## config.mk

```make
export PLATFORM = ihp-sg13g2
export DESIGN_NAME = rs232_tx_arbiter
export DESIGN_NICKNAME = d
export VERILOG_FILES = /design/src/rtl/rs232_tx_arbiter.sv
export SDC_FILE = /design/constraint.sdc
export NUM_CORES = 1
export LEC_CHECK = 0
export BUFFER_PORTS_ARGS = -buffer_cell sg13g2_buf_2
export CORE_MARGIN = 22
export CORE_UTILIZATION = 61
export DETAILED_ROUTE_END_ITERATION = 10
export GPL_ROUTABILITY_DRIVEN = 0
export GPL_TIMING_DRIVEN = 0
export PLACE_DENSITY = 0.91
export SYNTH_ARGS = -nofsm -noshare
export SYNTH_HDL_FRONTEND = slang
export SYNTH_SLANG_ARGS = --single-unit
export TNS_END_PERCENT = 100
```

## constraint.sdc

```tcl
create_clock -name clock -period 2.9 [get_ports clock]
set_clock_uncertainty 0.2 [all_clocks]
set_input_delay 0.435 -clock clock [delete_from_list [all_inputs] [get_ports clock]]
set_output_delay 0.435 -clock clock [all_outputs]
set_load 0.01 [all_outputs]
```

## src/rtl/rs232_tx_arbiter.sv

```systemverilog
// rs232_tx_arbiter: round-robin, message-locked arbiter sharing one RS232 byte
// transmitter among N_REQ valid/ready byte streams, with an idle-owner timeout.
module rs232_tx_arbiter #(
  parameter int unsigned N_REQ       = 4,
  parameter int unsigned ID_W        = 2,
  parameter int unsigned TIMEOUT_CYC = 104166
) (
  input  logic               clock,
  input  logic               reset,
  input  logic [N_REQ-1:0]   req_valid,
  input  logic [8*N_REQ-1:0] req_data,
  input  logic [N_REQ-1:0]   req_last,
  output logic [N_REQ-1:0]   req_ready,
  output logic [7:0]         tx_data,
  output logic               tx_start,
  input  logic               tx_busy,
  output logic [ID_W-1:0]    grant_id,
  output logic               locked,
  output logic               err_timeout,
  output logic [ID_W-1:0]    err_id
);

  localparam int unsigned      CNT_W      = 32;
  localparam bit               TIMEOUT_EN = (TIMEOUT_CYC != 0);
  localparam logic [CNT_W-1:0] CNT_LAST   = CNT_W'(TIMEOUT_CYC - 1);

  typedef enum logic [1:0] {
    ST_IDLE   = 2'd0,
    ST_LAUNCH = 2'd1,
    ST_WAIT   = 2'd2
  } state_t;

  state_t            state;
  state_t            state_next;
  logic [ID_W-1:0]   rr_ptr;
  logic [ID_W-1:0]   scan_sel;
  logic              scan_hit;
  logic [ID_W-1:0]   sel;
  logic              sel_valid;
  logic [7:0]        sel_data;
  logic              sel_last;
  logic              accept;
  logic              idle_tick;
  logic              expire;
  logic [CNT_W-1:0]  idle_cnt;

  // Index increment modulo N_REQ (N_REQ need not be a power of two)
  function automatic logic [ID_W-1:0] wrap_inc(input logic [ID_W-1:0] v);
    if (32'(v) == N_REQ - 1) return '0;
    return v + ID_W'(1);
  endfunction

  // Round-robin scan: first valid requester starting at rr_ptr
  always_comb begin
    scan_sel = rr_ptr;
    scan_hit = 1'b0;
    for (int unsigned i = 0; i < N_REQ; i++) begin
      if (!scan_hit && req_valid[(32'(rr_ptr) + i) % N_REQ]) begin
        scan_sel = ID_W'((32'(rr_ptr) + i) % N_REQ);
        scan_hit = 1'b1;
      end
    end
  end

  // A locked message pins selection to its owner; otherwise use the scan result
  always_comb begin
    sel       = locked ? grant_id : scan_sel;
    sel_valid = req_valid[sel];
    sel_data  = req_data[8*32'(sel) +: 8];
    sel_last  = req_last[sel];
  end

  assign accept    = |(req_valid & req_ready);
  assign idle_tick = (state == ST_IDLE) && locked && !req_valid[grant_id];
  assign expire    = TIMEOUT_EN && idle_tick && (idle_cnt == CNT_LAST);

  // FSM state register
  always_ff @(posedge clock) begin
    if (reset) state <= ST_IDLE;
    else       state <= state_next;
  end

  // FSM next-state logic
  always_comb begin
    state_next = state;
    case (state)
      ST_IDLE:   if (accept)   state_next = ST_LAUNCH;
      ST_LAUNCH:               state_next = ST_WAIT;
      ST_WAIT:   if (!tx_busy) state_next = ST_IDLE;
      default:                 state_next = ST_IDLE;
    endcase
  end

  // FSM outputs: a single ready bit, only while idle and the transmitter is free
  always_comb begin
    req_ready = '0;
    if (!reset && (state == ST_IDLE) && !tx_busy && sel_valid) req_ready[sel] = 1'b1;
  end

  // Byte capture, start pulse, message lock, round-robin pointer and idle timeout
  always_ff @(posedge clock) begin
    if (reset) begin
      tx_data     <= '0;
      tx_start    <= 1'b0;
      grant_id    <= '0;
      locked      <= 1'b0;
      rr_ptr      <= '0;
      idle_cnt    <= '0;
      err_timeout <= 1'b0;
      err_id      <= '0;
    end else begin
      tx_start    <= accept;
      err_timeout <= 1'b0;
      if (accept) begin
        tx_data  <= sel_data;
        grant_id <= sel;
        idle_cnt <= '0;
        if (sel_last) begin
          locked <= 1'b0;
          rr_ptr <= wrap_inc(sel);
        end else begin
          locked <= 1'b1;
        end
      end else if (expire) begin
        locked      <= 1'b0;
        err_timeout <= 1'b1;
        err_id      <= grant_id;
        rr_ptr      <= wrap_inc(grant_id);
        idle_cnt    <= '0;
      end else if (state != ST_IDLE) begin
        idle_cnt <= '0;
      end else if (idle_tick) begin
        idle_cnt <= idle_cnt + CNT_W'(1);
      end
    end
  end

endmodule

```

==> metrics.cfg <==
[status]
status = finished, final reports clean

[synthesis]
synth_cells = 325
yosysSeqAreaShare = 0.461
synth_top_flop_cell = dfrbpq_1
synth_area_leaders = dfrbpq_1 (46%), mux4_1 (7.0%), nor2_1 (6.6%)
synth-seq-cells = 51
synth_area_um2 = 5420
netlist.area_leader.share = 0.461
synth_area_leader_cell = dfrbpq_1
syn_avg_cell_area_um2 = 16.7
yosys_warnings = 1
ys_types = 29

[sta]
drv_fanout = 0
min_period_over_period = 0.791
period_minus_slack_ps = 2290
rsz0062_at_grt = false
hold_violations = 0
relSlewSlack = 0.841
fmax_mhz = 436
drv_slew = 0
tns_ps = 0
setup_viol = 0
worst_pin_slew_ps = 399

[routing]
wire_per_inst_um = 23.3
route.detailed.drc = 0
dr_total_vias = 2656
detail-route-antenna-nets = 0
routed_wl_mm = 10.7
drtPass1Iterations = 4
viasPerCell = 5.80
drt_first_iter_violations = 207

[clock_network]
post_cts_resized = 0
cts_max_path_buffers = 2
cts_setup_buffers = 0
htree_num_levels = 3
clk_pin_slew_ps = 50
hold_buffers = 0
cts_root_buf = buf_4
numCtsBuffers = 9
worstSkewPairLatency_ps = 230
cts_tree = done
cts_sinks = 51

[final_layout]
drive_gt1_frac = 0.159
num_antenna_cells = 0
utilization = 0.768
area_growth_pct = 20.9
layout.nets = 498

[pwr]
ir_drop_mv = 1.39
p_per_area_nw_per_um2 = 215
p_leak_nw = 155

[worst_setup_path]
worstPathRequired_ps = 2270
crit_type = input port to output pin
worstPathCellList = buf_2 > nor2b_1 > or3_1 > a221oi_1 > buf_1 > buf_1 > nor2_1 > buf_2
cp_slowest_cell = buf_1
worstPathMaxFanout = 8
slowest_delay_ps = 260
path_buf_inv = 4
critPathArrivalTime_ps = 1660
cp_top_family = buffers and inverters
cp-end-kind = output pin
crit_path_start_kind = input port

[placed_design]
port_buffers = 61
hpwl_mm = 8.69

[global_route]
grt_pass1_wl_mm = 16.7
antenna_found_initial = 0
first_global_vias = 2545
grt_usage = 0.0774
grt_overflow = 0
grt_max_degree = 9

[floorplanning]
fp.dieH_um = 138
die_area_um2 = 19100
core_area_um2 = 8530
die_w_um = 138
rows = 24
start_util = 0.635
pin_count = 62
tapCellCount = 0

[run]
maxCapViolCount = 0

[worst_hold_path]
min_path_type = register to register

## Yosys cell counts (5+ instances only)
master    number
a21oi_1       15
and2_1         5
buf_1         10
dfrbpq_1      51
inv_1         21
mux2_1         6
mux4_1        10
nand2_1       30
nand2b_1      12
nand3_1       14
nand4_1        8
nor2_1        49
nor2b_1        6
nor3_1         7
nor4_1        10
o21ai_1        9
or2_1          5
xnor2_1       22
xor2_1        10
## report_power, final
part           switching, mW  internal (mW)
combinational         0.0807         0.0814
clock                  0.153          0.120
sequential           0.00682          0.966
total                  0.240           1.17
## routing by layer
metal | global-route usage | wire length, um | up-vias
Metal5 | 0 | 0 | -
Metal4 | 0 | 628 | 0
Metal3 | 0.112 | 4390 | 104
Metal2 | 0.210 | 5660 | 1169
Metal1 | - | - | 1383
## path summary, 6_finish.rpt
kind	startpoint	endpoint	slack (ps)	cells past startpoint
setup / recovery	req_valid[0]	req_ready[0]	610	8
hold / removal	tx_data[5]$_SDFFE_PP0P_	tx_data[5]$_SDFFE_PP0P_	100	2
setup reg to reg	grant_id[0]$_SDFFE_PP0P_	idle_cnt[31]$_SDFFE_PP0P_	720	7
hold reg to reg	tx_data[5]$_SDFFE_PP0P_	tx_data[5]$_SDFFE_PP0P_	100	2
## through the flow
| stage | setup WS, ps | cells | hold slack, ps | total power, mW | area (um^2) |
|---|---|---|---|---|---|
| 3_3_place_gp | 590 | 436 | 81.3 | 1.13 | 6340 |
| 6_report | 606 | 458 | 99.4 | 1.41 | 6550 |
| 5_1_grt | 465 | 458 | 117 | 1.45 | 6550 |
| 4_1_cts | 615 | 458 | 103 | 1.41 | 6550 |
| 2_1_floorplan | 912 | 375 | 94.5 | 1.09 | 5780 |
| 3_5_place_dp | 488 | 444 | 89.2 | 1.15 | 6400 |
## placed cells by master, fill, tap and decap left out, types with 10 or more instances in the layout
cell,netlist,final
nand2b_1,12,12
mux4_1,10,10
xor2_1,10,10
inv_1,21,26
nand3_1,14,14
buf_1,10,18
nand2_1,30,30
a21oi_1,15,15
dfrbpq_1,51,51
nor2_1,49,49
nor4_1,10,10
tiehi,1,51
xnor2_1,22,22
buf_2,0,61
## sequential cells by signal (all words and copies together) (netlist names)
name and flops:
err_id 2, locked 1, tx_start 1, state 2, rr_ptr 2, tx_data 8
grant_id 2, idle_cnt 32, err_timeout 1
## cell type report
cell class / count / area (um^2)
multi-input combinational: 242 / 2730
sequential: 51 / 2500
fill: 378 / 1980
timing repair buffer: 69 / 611
tie: 51 / 370
clock buffer: 9 / 131
inverter: 21 / 114
buffer: 10 / 72.6
clock inverter: 5 / 27.2
## worst register-to-register path, stage by stage, from the launching register on
cell	delay [ps]
dfrbpq_1	260
mux4_1	290
nor4_2	290
nand4_1	260
nor4_2	230
nand4_1	240
or3_1	180
a21oi_1	100
## cells by family (layout without fill, tap and decap cells)
family,after synthesis,count (layout),share of synthesized area
muxes,16,16,0.0904
buffers and inverters,31,114,0.0345
and+or+nand+nor,163,163,0.271
xor gates and xnor gates,32,32,0.0857
AOI/OAI and AO/OA,31,31,0.0562
DFF,51,51,0.461
other,1,51,0.00134
No activity file was read; power rests on OpenSTA's default activity.
